==> src/rtl/grp_buf_arb_pkg.sv <==
// rtl/grp_buf_arb_pkg.sv - shared types, constants and helpers for the group buffer arbiter
package grp_buf_arb_pkg;

    // Default geometry of the orbit group memory port
    localparam int N_REQ_DEF       = 5;
    localparam int DW_DEF          = 12;
    localparam int AW_DEF          = 10;
    localparam int MAX_HOLD_DEF    = 1024;
    localparam int SWAP_GUARD_DEF  = 4;
    localparam int SYNC_STAGES_DEF = 2;

    // Requester index width; the arbiter supports up to 8 requesters
    localparam int IDX_W = 3;

    // Requester indices
    localparam int LCB1 = 0;
    localparam int LCB2 = 1;
    localparam int LCB3 = 2;
    localparam int LCB4 = 3;
    localparam int MCM  = 4;

    typedef enum logic [1:0] {
        ST_IDLE = 2'd0,
        ST_OWN  = 2'd1,
        ST_GAP  = 2'd2,
        ST_SWAP = 2'd3
    } arb_state_e;

    // Index of the (single) set bit of a one-hot vector; 0 when empty
    function automatic logic [IDX_W-1:0] onehot_to_idx(input logic [7:0] oh);
        logic [IDX_W-1:0] idx;
        idx = '0;
        for (int i = 0; i < 8; i++) begin
            if (oh[i]) begin
                idx = IDX_W'(i);
            end
        end
        return idx;
    endfunction

endpackage

==> src/rtl/grp_buf_arbiter_rr_pick.sv <==
// rtl/grp_buf_arbiter_rr_pick.sv - combinational round-robin picker
//
// Ports:
//   req_i   - request vector
//   last_i  - index of the previous winner (lowest priority next round)
//   win_o   - one-hot winner, 0 when no request
//   valid_o - at least one request present
module rr_pick
    import grp_buf_arb_pkg::*;
#(
    parameter int N_REQ = N_REQ_DEF
) (
    input  logic [N_REQ-1:0] req_i,
    input  logic [IDX_W-1:0] last_i,
    output logic [N_REQ-1:0] win_o,
    output logic             valid_o
);

    logic [N_REQ-1:0] upper_mask;
    logic [N_REQ-1:0] upper_req;
    logic [N_REQ-1:0] cand;

    // Requesters above the last winner are served first; when none of them
    // asks, the scan wraps to the lowest-indexed requester.
    always_comb begin
        upper_mask = '0;
        for (int i = 0; i < N_REQ; i++) begin
            upper_mask[i] = (i > int'(last_i));
        end
    end

    assign upper_req = req_i & upper_mask;
    assign cand      = (|upper_req) ? upper_req : req_i;
    // Isolate the lowest set bit of the candidate set
    assign win_o     = cand & (~cand + N_REQ'(1));
    assign valid_o   = |req_i;

endmodule

==> src/rtl/grp_buf_arbiter.sv <==
// rtl/grp_buf_arbiter.sv - owner arbiter for the shared orbit group memory write/RMW port
//
// Ports:
//   clk, reset                 - 80 MHz clock, synchronous active-high reset
//   req                        - per-requester ownership request (level)
//   wrd_in, wrd_addr_in,
//   wren_in, old_addr_in,
//   old_rden_in                - per-requester memory port signals, slice i = requester i
//   swch_async                 - frame-former buffer select from the clk12 domain
//   grant                      - registered one-hot owner
//   comm_*                     - owner's port signals, zero outside ownership
//   busy                       - owning or in swap guard
//   timeout, timeout_id        - forced-revoke pulse and index of the revoked owner
module grp_buf_arbiter
    import grp_buf_arb_pkg::*;
#(
    parameter int N_REQ       = N_REQ_DEF,
    parameter int DW          = DW_DEF,
    parameter int AW          = AW_DEF,
    parameter int MAX_HOLD    = MAX_HOLD_DEF,
    parameter int SWAP_GUARD  = SWAP_GUARD_DEF,
    parameter int SYNC_STAGES = SYNC_STAGES_DEF
) (
    input  logic                clk,
    input  logic                reset,
    input  logic [N_REQ-1:0]    req,
    input  logic [N_REQ*DW-1:0] wrd_in,
    input  logic [N_REQ*AW-1:0] wrd_addr_in,
    input  logic [N_REQ-1:0]    wren_in,
    input  logic [N_REQ*AW-1:0] old_addr_in,
    input  logic [N_REQ-1:0]    old_rden_in,
    input  logic                swch_async,
    output logic [N_REQ-1:0]    grant,
    output logic [DW-1:0]       comm_wrd,
    output logic [AW-1:0]       comm_addr,
    output logic                comm_wren,
    output logic [AW-1:0]       comm_old_addr,
    output logic                comm_old_rden,
    output logic                busy,
    output logic                timeout,
    output logic [2:0]          timeout_id
);

    localparam int HW = $clog2(MAX_HOLD + 1);
    localparam int GW = $clog2(SWAP_GUARD + 1);

    arb_state_e             state_q, state_d;
    logic [N_REQ-1:0]       grant_q, grant_d;
    logic [IDX_W-1:0]       rr_last_q, rr_last_d;
    logic [HW-1:0]          hold_q, hold_d;
    logic [GW-1:0]          guard_q, guard_d;
    logic                   swap_pend_q, swap_pend_d;
    logic                   timeout_q, timeout_d;
    logic [2:0]             timeout_id_q, timeout_id_d;
    logic [SYNC_STAGES-1:0] sync_q;
    logic                   swch_prev_q;

    logic                   swap_edge;
    logic [N_REQ-1:0]       pick_win;
    logic                   pick_valid;
    logic [7:0]             grant_ext;
    logic [7:0]             pick_ext;
    logic [IDX_W-1:0]       owner_idx;
    logic [IDX_W-1:0]       pick_idx;
    logic                   owner_req;

    rr_pick #(
        .N_REQ (N_REQ)
    ) u_rr_pick (
        .req_i   (req),
        .last_i  (rr_last_q),
        .win_o   (pick_win),
        .valid_o (pick_valid)
    );

    always_comb begin
        grant_ext = '0;
        grant_ext[N_REQ-1:0] = grant_q;
        pick_ext = '0;
        pick_ext[N_REQ-1:0] = pick_win;
    end

    assign owner_idx = onehot_to_idx(grant_ext);
    assign pick_idx  = onehot_to_idx(pick_ext);
    assign owner_req = |(req & grant_q);

    // Swap select crosses from clk12; either edge of the synchronized value
    // means the frame former has flipped buffers.
    always_ff @(posedge clk) begin
        if (reset) begin
            sync_q      <= '0;
            swch_prev_q <= 1'b0;
        end else begin
            sync_q[0] <= swch_async;
            for (int s = 1; s < SYNC_STAGES; s++) begin
                sync_q[s] <= sync_q[s-1];
            end
            swch_prev_q <= sync_q[SYNC_STAGES-1];
        end
    end

    assign swap_edge = sync_q[SYNC_STAGES-1] ^ swch_prev_q;

    always_ff @(posedge clk) begin
        if (reset) begin
            state_q      <= ST_IDLE;
            grant_q      <= '0;
            rr_last_q    <= IDX_W'(N_REQ - 1);
            hold_q       <= '0;
            guard_q      <= '0;
            swap_pend_q  <= 1'b0;
            timeout_q    <= 1'b0;
            timeout_id_q <= '0;
        end else begin
            state_q      <= state_d;
            grant_q      <= grant_d;
            rr_last_q    <= rr_last_d;
            hold_q       <= hold_d;
            guard_q      <= guard_d;
            swap_pend_q  <= swap_pend_d;
            timeout_q    <= timeout_d;
            timeout_id_q <= timeout_id_d;
        end
    end

    always_comb begin
        state_d      = state_q;
        grant_d      = grant_q;
        rr_last_d    = rr_last_q;
        hold_d       = hold_q;
        guard_d      = guard_q;
        swap_pend_d  = swap_pend_q | swap_edge;
        timeout_d    = 1'b0;
        timeout_id_d = timeout_id_q;

        case (state_q)
            ST_IDLE, ST_GAP: begin
                // An edge seen this very cycle already counts as pending so a
                // simultaneous request cannot slip in ahead of the swap.
                if (swap_pend_q | swap_edge) begin
                    state_d = ST_SWAP;
                    guard_d = GW'(SWAP_GUARD - 1);
                    grant_d = '0;
                end else if (pick_valid) begin
                    state_d   = ST_OWN;
                    grant_d   = pick_win;
                    rr_last_d = pick_idx;
                    hold_d    = '0;
                end else begin
                    state_d = ST_IDLE;
                    grant_d = '0;
                end
            end
            ST_OWN: begin
                // Release is checked first so a voluntary drop on the last
                // allowed cycle is not reported as a timeout.
                if (!owner_req) begin
                    state_d = ST_GAP;
                    grant_d = '0;
                end else if (hold_q == HW'(MAX_HOLD - 1)) begin
                    state_d      = ST_GAP;
                    grant_d      = '0;
                    timeout_d    = 1'b1;
                    timeout_id_d = 3'(owner_idx);
                end else begin
                    hold_d = hold_q + HW'(1);
                end
            end
            ST_SWAP: begin
                grant_d = '0;
                if (swap_edge) begin
                    guard_d = GW'(SWAP_GUARD - 1);
                end else if (guard_q == '0) begin
                    state_d     = ST_IDLE;
                    swap_pend_d = 1'b0;
                end else begin
                    guard_d = guard_q - GW'(1);
                end
            end
            default: begin
                state_d = ST_IDLE;
                grant_d = '0;
            end
        endcase
    end

    // Owner's port signals; grant is one-hot so an OR-mux is sufficient
    always_comb begin
        comm_wrd      = '0;
        comm_addr     = '0;
        comm_wren     = 1'b0;
        comm_old_addr = '0;
        comm_old_rden = 1'b0;
        if (state_q == ST_OWN) begin
            for (int i = 0; i < N_REQ; i++) begin
                if (grant_q[i]) begin
                    comm_wrd      = comm_wrd      | wrd_in[i*DW +: DW];
                    comm_addr     = comm_addr     | wrd_addr_in[i*AW +: AW];
                    comm_wren     = comm_wren     | wren_in[i];
                    comm_old_addr = comm_old_addr | old_addr_in[i*AW +: AW];
                    comm_old_rden = comm_old_rden | old_rden_in[i];
                end
            end
        end
    end

    assign grant      = grant_q;
    assign busy       = (state_q == ST_OWN) || (state_q == ST_SWAP);
    assign timeout    = timeout_q;
    assign timeout_id = timeout_id_q;

endmodule

==> config.mk <==
export PLATFORM = asap7
export DESIGN_NAME = grp_buf_arbiter
export DESIGN_NICKNAME = d
export VERILOG_FILES = /design/src/rtl/grp_buf_arb_pkg.sv /design/src/rtl/grp_buf_arbiter_rr_pick.sv /design/src/rtl/grp_buf_arbiter.sv
export SDC_FILE = /design/constraint.sdc
export NUM_CORES = 1
export LEC_CHECK = 0
export BUFFER_PORTS_ARGS = -buffer_cell BUFx2_ASAP7_75t_R
export CORE_MARGIN = 1
export CORE_UTILIZATION = 45
export CORNER = WC
export CTS_BUF_LIST = BUFx2_ASAP7_75t_R
export DETAILED_ROUTE_END_ITERATION = 6
export PLACE_DENSITY = 0.93
export RECOVER_POWER = 100
export SYNTH_ARGS = -nofsm -noshare
export SYNTH_HDL_FRONTEND = slang
export SYNTH_SLANG_ARGS = --single-unit
==> constraint.sdc <==
# times in ps, capacitances in fF
create_clock -name clk -period 450 [get_ports clk]
set_input_delay 22.5 -clock clk [delete_from_list [all_inputs] [get_ports clk]]
set_output_delay 22.5 -clock clk [all_outputs]
set_load 3 [all_outputs]
==> flow_summary.json, run 1 <==
{
  "cts.sink_count": 32,
  "setup_slack_ps": 9.019,
  "path_delay_family": "simple AND/OR/NAND/NOR gates",
  "setup_tns_ps": 0,
  "synth-seq-cells": 32,
  "grt_use_total_pct": 12.90,
  "cp-start-kind": "register",
  "wire_per_inst_um": 2.452,
  "grt_pass1_vias": 4539,
  "dr_total_vias": 4811,
  "cts_buffers": 5,
  "critPathMaxStageDelay_ps": 99,
  "fin_worst_skew_ps": 10.00,
  "syn-cell-area_um2": 42.63,
  "grt_max_degree": 43,
  "syn2layout_area_growth_pct": 40.39,
  "power.leakage_nw": 839.5,
  "fin_nets": 728,
  "mostFrequentLayoutCell": "BUFx2",
  "fp-row-count": 35,
  "grt_setup_unrepaired": "false",
  "seq_area_frac_synth_pct": 21.89,
  "core_um2": 91.34,
  "critical_path_class": "register to register",
  "synth_nets": 521,
  "die_w_um": 11.73,
  "htreeDepth": 2,
  "post-place-ws_ps": 22.96,
  "cp_data_required_time_ps": 506,
  "start_util_pct": 46.67,
  "final_cell_mix": "BUFx2 (235), OA21x2 (55), AO22x1 (36)",
  "cts_tree": "built",
  "cts_buffer_depth": 2,
  "die_h_um": 11.73,
  "grt_first_pass_wirelength_um": 2295,
  "drt_iter0_drc": 117,
  "antenna_cells": 0,
  "power_w": 0.0001844,
  "n_fill_cell": 455,
  "synth_top_area_cell": "DFFHQNx1",
  "tightestPinTransition_ps": 256.2,
  "arrival_ps": 497,
  "hold_viol_final": 0,
  "clockRootBuffer": "BUFx2",
  "period_needed_ps": 441.0,
  "clock_latency_ps": 81,
  "cp_slowest_cell": "DFFHQNx1",
  "viasPerCell": 7.747,
  "p_per_area_nw_per_um2": 3081,
  "ant_nets": 0,
  "synthTopCellsByArea": "DFFHQNx1 (22%), AO222x2 (14%), OA21x2 (13%), AO22x1 (11%), OA211x2 (5.7%)",
  "synth_cell_types": 33,
  "hp-class": "primary input to register",
  "relSlewSlack_pct": 19.93,
  "drc": 0,
  "grt-ovfl-total": 0,
  "path_buf_inv": 0,
  "routed_wl_um": 1523,
  "first_pass_iters": 4,
  "fmax_mhz": 2268,
  "crit_chain": "OR4x1, OR4x2, NOR2x2, OA211x2, OA31x2",
  "yosysWarnings": 1,
  "cp-end-kind": "register",
  "vdd_drop_max_mv": 1.414,
  "cts.reportedPaths.clkPinSlew_ps": 56,
  "setup_viol": 0,
  "worstPathMaxFanout": 14,
  "yosysTopAreaCellShare_pct": 21.89,
  "max_cap_violations": 0,
  "syn_inst": 343,
  "portBuffers": 221,
  "die_area_um2": 137.7,
  "synth.avg_cell_area_um2": 0.1243,
  "routabilityCongestion": 0.5324,
  "drive_gt1_share_pct": 68.97,
  "io_pins": 222,
  "slew_viol_final": 0,
  "period_share_pct": 98.00,
  "status": "completed",
  "place_hpwl_um": 1215
}
-- synthesized netlist by cell type (all sizes together) --
master  instances
AND4            3
INV            34
AO222          35
OR3             6
AND5            1
AOI211          5
OR4             2
AND3           17
XNOR2           1
OR2             5
AOI21           1
OA21           55
AND2            9
AO32            9
NAND2           4
OA211          21
DFFHQN         32
BUF            37
NOR2           13
AO22           36
OAI21           2
AO21           10
OA221           1
OR5             1
OA31            3
-- metal layers --
metal  vias to the layer above  global-route usage, %  routed length, um
M1                        1778                      -                  -
M2                        2418                  27.35                447
M3                         490                  25.04                662
M4                         125                  5.203                273
M5                           0                  5.508                140
M6                           0                      0                  0
M7                           -                      0                  0
-- cells by family after synthesis --
| logic type | count (synthesis) | share of synthesized area (%) |
|---|---|---|
| compound gates | 178 | 53.83 |
| flops | 32 | 21.89 |
| buf+inv | 71 | 10.60 |
| simple gates | 61 | 13.30 |
| xor+xnor | 1 | 0.3762 |
-- final timing paths --
kind                                   end  cells past startpoint      start  slack (ps)
worst max register to register   hold_q[9]                      5  hold_q[5]           9
worst max-delay path             hold_q[9]                      5  hold_q[5]           9
worst min-delay path            guard_q[2]                      4      reset          10
worst min register to register   sync_q[1]                      1  sync_q[0]          73
-- what timing repair did --
item / CTS / global route
setup endpoints to repair: 34 / 35
cloned: 0 / 0
gates resized for setup: 2 / 11
pin swaps: 0 / 1
hold buffers: 5 / 0
endpoints found under the hold margin: 7 / 0
setup buffers: 0 / 1
-- sequential cells by signal, summed over array words and instances (netlist names) --
register	count
grant	5
state_q	2
timeout_id	3
sync_q	2
hold_q	11
swap_pend_q	1
timeout	1
swch_prev_q	1
rr_last_q	3
guard_q	3
-- power by group --
group	leakage [nW]	internal [W]	total (W)	switching, W
registers	84.1	0.0000699	0.0000729	0.00000293
logic	747	0.0000411	0.0000753	0.0000335
clock network	8.25	0.0000112	0.0000362	0.0000250
-- through the flow --
step / cells / hold slack [ps] / utilization [%] / area (um^2)
after floorplan: 343 / 32.13 / - / 42.63
after global placement: 607 / 58.22 / 64.12 / 58.57
after detailed placement: 607 / 59.37 / 64.12 / 58.57
after CTS: 620 / 7.340 / 65.20 / 59.56
after global routing: 621 / 7.205 / 65.52 / 59.85
final: 621 / 10.48 / 65.52 / 59.85
-- layout make-up --
| cell class | instances | area (um^2) | area share, % |
|---|---|---|---|
| flip-flops and latches | 32 | 9.331 | 15.59 |
| multi-input cells | 240 | 28.78 | 48.09 |
| clock inverters | 3 | 0.2333 | 0.3898 |
| clock buffers | 5 | 0.3645 | 0.6090 |
| inverters | 34 | 1.516 | 2.533 |
| well taps | 70 | 2.041 | 3.410 |
| repair buffers | 237 | 17.58 | 29.38 |
-- worst reg2reg max path: cells and delay by family, from the launching register on --
kind	cells	stage delay, ps
and+or+nand+nor	3	219
DFF	1	99
AOI/OAI and AO/OA	2	98
Note: power is estimated with default switching activity, not from simulation.
==> run 2, diff against run 1 <==
--- a/config.mk
+++ b/config.mk
@@ -11,7 +11,7 @@
 export CORNER = WC
 export CTS_BUF_LIST = BUFx2_ASAP7_75t_R
 export DETAILED_ROUTE_END_ITERATION = 6
-export PLACE_DENSITY = 0.93
+export PLACE_DENSITY = 0.85
 export RECOVER_POWER = 100
 export SYNTH_ARGS = -nofsm -noshare
 export SYNTH_HDL_FRONTEND = slang
==> flow_summary.json, run 2 (same netlist as run 1, synthesis figures left out) <==
{
  "drive_gt1_share_pct": 68.77,
  "first_pass_iters": 3,
  "final_cell_mix": "BUFx2 (237), OA21x2 (55), AO22x1 (36)",
  "antenna_cells": 0,
  "worstPathMaxFanout": 8,
  "clock_latency_ps": 78,
  "cp-end-kind": "register",
  "grt_use_total_pct": 12.70,
  "drc": 0,
  "die_area_um2": 137.7,
  "hold_viol_final": 0,
  "viasPerCell": 7.697,
  "period_share_pct": 96.59,
  "cp_data_required_time_ps": 506,
  "cts_buffers": 5,
  "dpl.cell_count": 609,
  "routed_wl_um": 1518,
  "routed-wl-m3_um": 641,
  "highest-signal-layer": "M5",
  "critical_path_class": "register to register",
  "p_per_area_nw_per_um2": 3056,
  "wire_per_inst_um": 2.433,
  "core_um2": 91.34,
  "routabilityCongestion": 0.5450,
  "grt-ovfl-total": 0,
  "hp-class": "primary input to register",
  "wl_m4_um": 276,
  "fin_worst_skew_ps": 10.31,
  "relSlewSlack_pct": 61.40,
  "n_fill_cell": 503,
  "tightestPinTransition_ps": 123.5,
  "die_w_um": 11.73,
  "mostFrequentLayoutCell": "BUFx2",
  "grt_first_pass_wirelength_um": 2261,
  "ant_nets": 0,
  "fmax_mhz": 2301,
  "cts.sink_count": 32,
  "placed_area_um2": 58.70,
  "instances_no_fill": 624,
  "die_h_um": 11.73,
  "setup_viol": 0,
  "dr_total_vias": 4803,
  "period_needed_ps": 434.7,
  "vdd_drop_max_mv": 1.527,
  "place_hpwl_um": 1215,
  "io_pins": 222,
  "fp-row-count": 35,
  "final_util_pct": 65.63,
  "wl_m2_um": 456,
  "status": "completed",
  "fin_nets": 731,
  "cts_buffer_depth": 2,
  "max_cap_violations": 0,
  "portBuffers": 221,
  "grt_pass1_vias": 4462,
  "cp-start-kind": "register",
  "grt_setup_unrepaired": "false",
  "stdcell_area_um2": 59.95,
  "cts.reportedPaths.clkPinSlew_ps": 49,
  "regMostFlops": "hold_q",
  "arrival_ps": 491,
  "clockRootBuffer": "BUFx2",
  "drt_iter0_drc": 130,
  "grt_max_degree": 39,
  "htreeDepth": 2,
  "slew_viol_final": 0,
  "setup_tns_ps": 0,
  "start_util_pct": 46.67,
  "largest_register_ffs": 11,
  "cts_tree": "built",
  "syn2layout_area_growth_pct": 40.63,
  "power.leakage_nw": 835.3
}
run 2: changes by cell type in the layout (fill, tap and decap cells not counted), sizes merged:
cell	delta
BUF	+3
INV	-1
NOR2	+1
run 2: power breakdown:
part	internal, W	switching (W)	leakage (nW)
Combinational	0.0000411	0.0000334	743
Clock	0.0000119	0.0000231	7.78
Sequential	0.0000699	0.00000297	84.1
Total	0.000123	0.0000594	835
run 2: worst max-delay path, stage by stage (launching register included):
cell,delay (ps)
DFFHQNx1,98
OR4x1,68
OR4x2,98
NOR2x1,61
OA211x2,57
OA21x2,31
run 2: routing by layer:
| metal | GRT usage [%] | vias to the layer above |
|---|---|---|
| M4 | 5.703 | 126 |
| M3 | 23.62 | 491 |
| M1 | - | 1785 |
| M2 | 27.44 | 2401 |
| M7 | 0 | - |
| M6 | 0 | 0 |
| M5 | 5.660 | 0 |
run 2: final cells by class:
cell class / count / area [um^2] / share of cell area, %
multi-input combinational: 241 / 28.85 / 48.13
clock buffer: 6 / 0.4374 / 0.7296
sequential: 32 / 9.331 / 15.56
timing repair buffer: 239 / 17.63 / 29.40
clock inverter: 2 / 0.1458 / 0.2432
inverter: 34 / 1.516 / 2.529
tap: 70 / 2.041 / 3.405
run 2: worst paths after layout:
check             cells after the start  startpoint            end  slack [ps]
setup / recovery                      5   hold_q[5]      hold_q[0]          15
hold / removal                        4       reset  timeout_id[0]          17
setup reg to reg                      5   hold_q[5]      hold_q[0]          15
hold reg to reg                       1   sync_q[0]      sync_q[1]          75
run 2: metrics by stage:
step / hold slack (ps) / total power, W / worst slack (ps)
global placement: 57.98 / 0.0001488 / 26.19
global route: 14.07 / 0.0001888 / 4.166
detailed placement: 58.36 / 0.0001497 / 23.68
finish: 17.49 / 0.0001832 / 15.33
CTS: 15.71 / 0.0001832 / 2.621
floorplan: 32.13 / 0.0001216 / 31.89
run 2: repair_timing:
| item | CTS | global route |
|---|---|---|
| setup buffers | 0 | 1 |
| endpoints found under the setup margin | 0 | 36 |
| hold endpoints to repair | 7 | 0 |
| resized for setup | 0 | 10 |
| hold buffers | 5 | 0 |
==> run 3, diff against run 2 <==
--- a/config.mk
+++ b/config.mk
@@ -5,13 +5,14 @@
 export SDC_FILE = /design/constraint.sdc
 export NUM_CORES = 1
 export LEC_CHECK = 0
+export ABC_AREA = 1
 export BUFFER_PORTS_ARGS = -buffer_cell BUFx2_ASAP7_75t_R
 export CORE_MARGIN = 1
-export CORE_UTILIZATION = 45
+export CORE_UTILIZATION = 47
 export CORNER = WC
 export CTS_BUF_LIST = BUFx2_ASAP7_75t_R
 export DETAILED_ROUTE_END_ITERATION = 6
-export PLACE_DENSITY = 0.85
+export PLACE_DENSITY = 0.86
 export RECOVER_POWER = 100
 export SYNTH_ARGS = -nofsm -noshare
 export SYNTH_HDL_FRONTEND = slang
==> constraint.sdc (replaced) <==
# times in ps, capacitances in fF
create_clock -name clk -period 430 [get_ports clk]
set_input_delay 21.5 -clock clk [delete_from_list [all_inputs] [get_ports clk]]
set_output_delay 21.5 -clock clk [all_outputs]
set_load 3 [all_outputs]
==> flow_summary.json, run 3 <==
{
  "cp-start-kind": "register",
  "syn_inst": 391,
  "syn-cell-area_um2": 47.24,
  "die_area_um2": 144.6,
  "cts_buffers": 5,
  "period_share_pct": 108.6,
  "endpoint": "comm_wrd[9]",
  "synth_cell_types": 33,
  "core_um2": 97.10,
  "wire_per_inst_um": 2.270,
  "die_w_um": 12.03,
  "io_pins": 222,
  "routabilityCongestion": 0.5486,
  "relSlewSlack_pct": 29.53,
  "setup_viol": 45,
  "viasPerCell": 7.007,
  "seq_area_frac_synth_pct": 19.75,
  "worst_hold_slack_ps": 18.09,
  "grt_setup_unrepaired": "true",
  "synth_top_area_cell": "DFFHQNx1",
  "setup_slack_ps": -36.90,
  "cp-end-kind": "primary output",
  "cts.reportedPaths.clkPinSlew_ps": 54,
  "routed_wl_um": 1587,
  "grt_max_degree": 40,
  "hold_viol_final": 0,
  "grt-ovfl-total": 0,
  "synth_nets": 569,
  "yosysMostFrequentCell": "AND2x2",
  "yosysTopAreaCellShare_pct": 19.75,
  "fin_nets": 804,
  "die_h_um": 12.03,
  "tightestPinTransition_ps": 225.5,
  "synthFlopType": "DFFHQNx1",
  "antenna_cells": 0,
  "fin_worst_skew_ps": 8.159,
  "grt_first_pass_wirelength_um": 2404,
  "slew_viol_final": 0,
  "synthArstFlopShare_pct": 0,
  "syn2layout_area_growth_pct": 46.45,
  "post-place-ws_ps": 10.93,
  "r2r_end": "hold_q[0]",
  "cp_data_required_time_ps": 409,
  "clockRootBuffer": "BUFx2",
  "yosysWarnings": 1,
  "htreeDepth": 2,
  "drive_gt1_share_pct": 55.82,
  "r2r-start": "grant[1]",
  "cts.sink_count": 32,
  "cts_tree": "built",
  "synth.avg_cell_area_um2": 0.1208,
  "instances_no_fill": 699,
  "power.leakage_nw": 1036,
  "portBuffers": 221,
  "drc": 0,
  "p_per_area_nw_per_um2": 3421,
  "routed-wl-m3_um": 703,
  "final_cell_mix": "BUFx2 (214), AND2x2 (40), AO21x1 (39)",
  "grt_use_total_pct": 12.82,
  "drt_iter0_drc": 125,
  "ys_top_cells_by_count": "AND2x2 (40), AO21x1 (39), INVx1 (39)",
  "r2r.worst_path.cells": 11,
  "violations": "setup timing",
  "r2r_slack_ps": -14,
  "arrival_ps": 445,
  "wl_m4_um": 267,
  "grt_pass1_vias": 4647,
  "crit_start": "grant[1]",
  "largest_register_ffs": 11,
  "critical_path_class": "register to primary output",
  "worstPathMaxFanout": 18,
  "cts_buffer_depth": 2,
  "start_util_pct": 48.65,
  "ant_nets": 0,
  "mostFrequentLayoutCell": "BUFx2",
  "wl_m2_um": 476,
  "place_hpwl_um": 1255,
  "fmax_mhz": 2142,
  "dr_total_vias": 4898,
  "period_needed_ps": 466.9,
  "clock_latency_ps": 79,
  "final_util_pct": 71.25,
  "max_cap_violations": 0,
  "hp-class": "primary input to register",
  "synth-seq-cells": 32,
  "fp-row-count": 36,
  "dpl.cell_count": 676,
  "regMostFlops": "hold_q",
  "vdd_drop_max_mv": 1.462,
  "status": "finished, violations left",
  "first_pass_iters": 4,
  "synthTopCellsByArea": "DFFHQNx1 (20%), AO221x1 (10%), AO22x1 (9.4%), AND2x2 (7.4%), AO21x1 (7.2%)"
}
run 3: changes by cell type in the layout (fill, tap and decap cells not counted), sizes merged, moves of 18 or more:
cell	delta
BUF	+18
AO21	+29
OA211	-18
AND2	+32
AO222	-35
OA21	-44
AO221	+34
AOI21	+20
NAND2	+22
run 3: area by class of cell:
class	instances	area [um^2]
sequential	32	9.331
tap	72	2.100
multi-input combinational	289	33.21
fill	519	27.92
timing repair buffer	258	22.03
clock buffer	5	0.3645
clock inverter	3	0.2187
inverter	40	1.925
run 3: power breakdown:
| part | leakage [nW] | total [W] | switching [W] | internal [W] |
|---|---|---|---|---|
| Sequential | 84.3 | 0.0000785 | 0.00000355 | 0.0000748 |
| Combinational | 944 | 0.000121 | 0.0000553 | 0.0000645 |
| Clock | 7.90 | 0.0000375 | 0.0000259 | 0.0000115 |
run 3: per-layer routing:
layer | global-route usage (%) | share of wire (%)
M3 | 24.67 | 44
M6 | 0 | 0
M7 | 0 | 0
M4 | 5.593 | 17
M5 | 6.734 | 8.8
M2 | 26.00 | 30
run 3: cells by family after synthesis:
group | count (synthesis) | share of synthesized area, %
AND/OR/NAND/NOR | 129 | 29.48
AO/OA/AOI/OAI | 155 | 39.10
buffers and inverters | 70 | 9.969
XOR/XNOR | 5 | 1.698
flip-flops | 32 | 19.75
run 3: critical path: stages, from the launching register on:
cell	delay, ps
DFFHQNx1	100
INVx2	30
BUFx12f	37
AO22x1	42
AO221x1	52
AO21x1	38
AND2x2	34
BUFx6f	28
run 3: worst min path at each step:
| stage | from | endpoint | cells past startpoint |
|---|---|---|---|
| global route | req[4] | grant[4] | 4 |
| detailed placement | reset | guard_q[0] | 2 |
| global placement | reset | guard_q[0] | 2 |
| CTS | req[4] | grant[4] | 4 |
| finish | req[4] | grant[4] | 4 |
| floorplan | swch_async | sync_q[0] | 1 |
run 3: repair_timing:
action	4_1_cts	5_1_grt
endpoints found under the hold margin	5	0
setup buffers	4	4
gates resized for setup	68	17
cloned	0	2
hold buffers	5	0
endpoints found under the setup margin	35	41
pin swaps	0	3
run 3: through the flow:
stage          setup TNS [ps]  area [um^2]  total power (W)
6_report                -1021        69.18        0.0002366
5_1_grt                 -1945        69.18        0.0002450
4_1_cts                -788.5        68.12        0.0002326
3_5_place_dp                0        64.49        0.0001907
3_3_place_gp                0        64.49        0.0001888
2_1_floorplan          -179.4        47.24        0.0001580
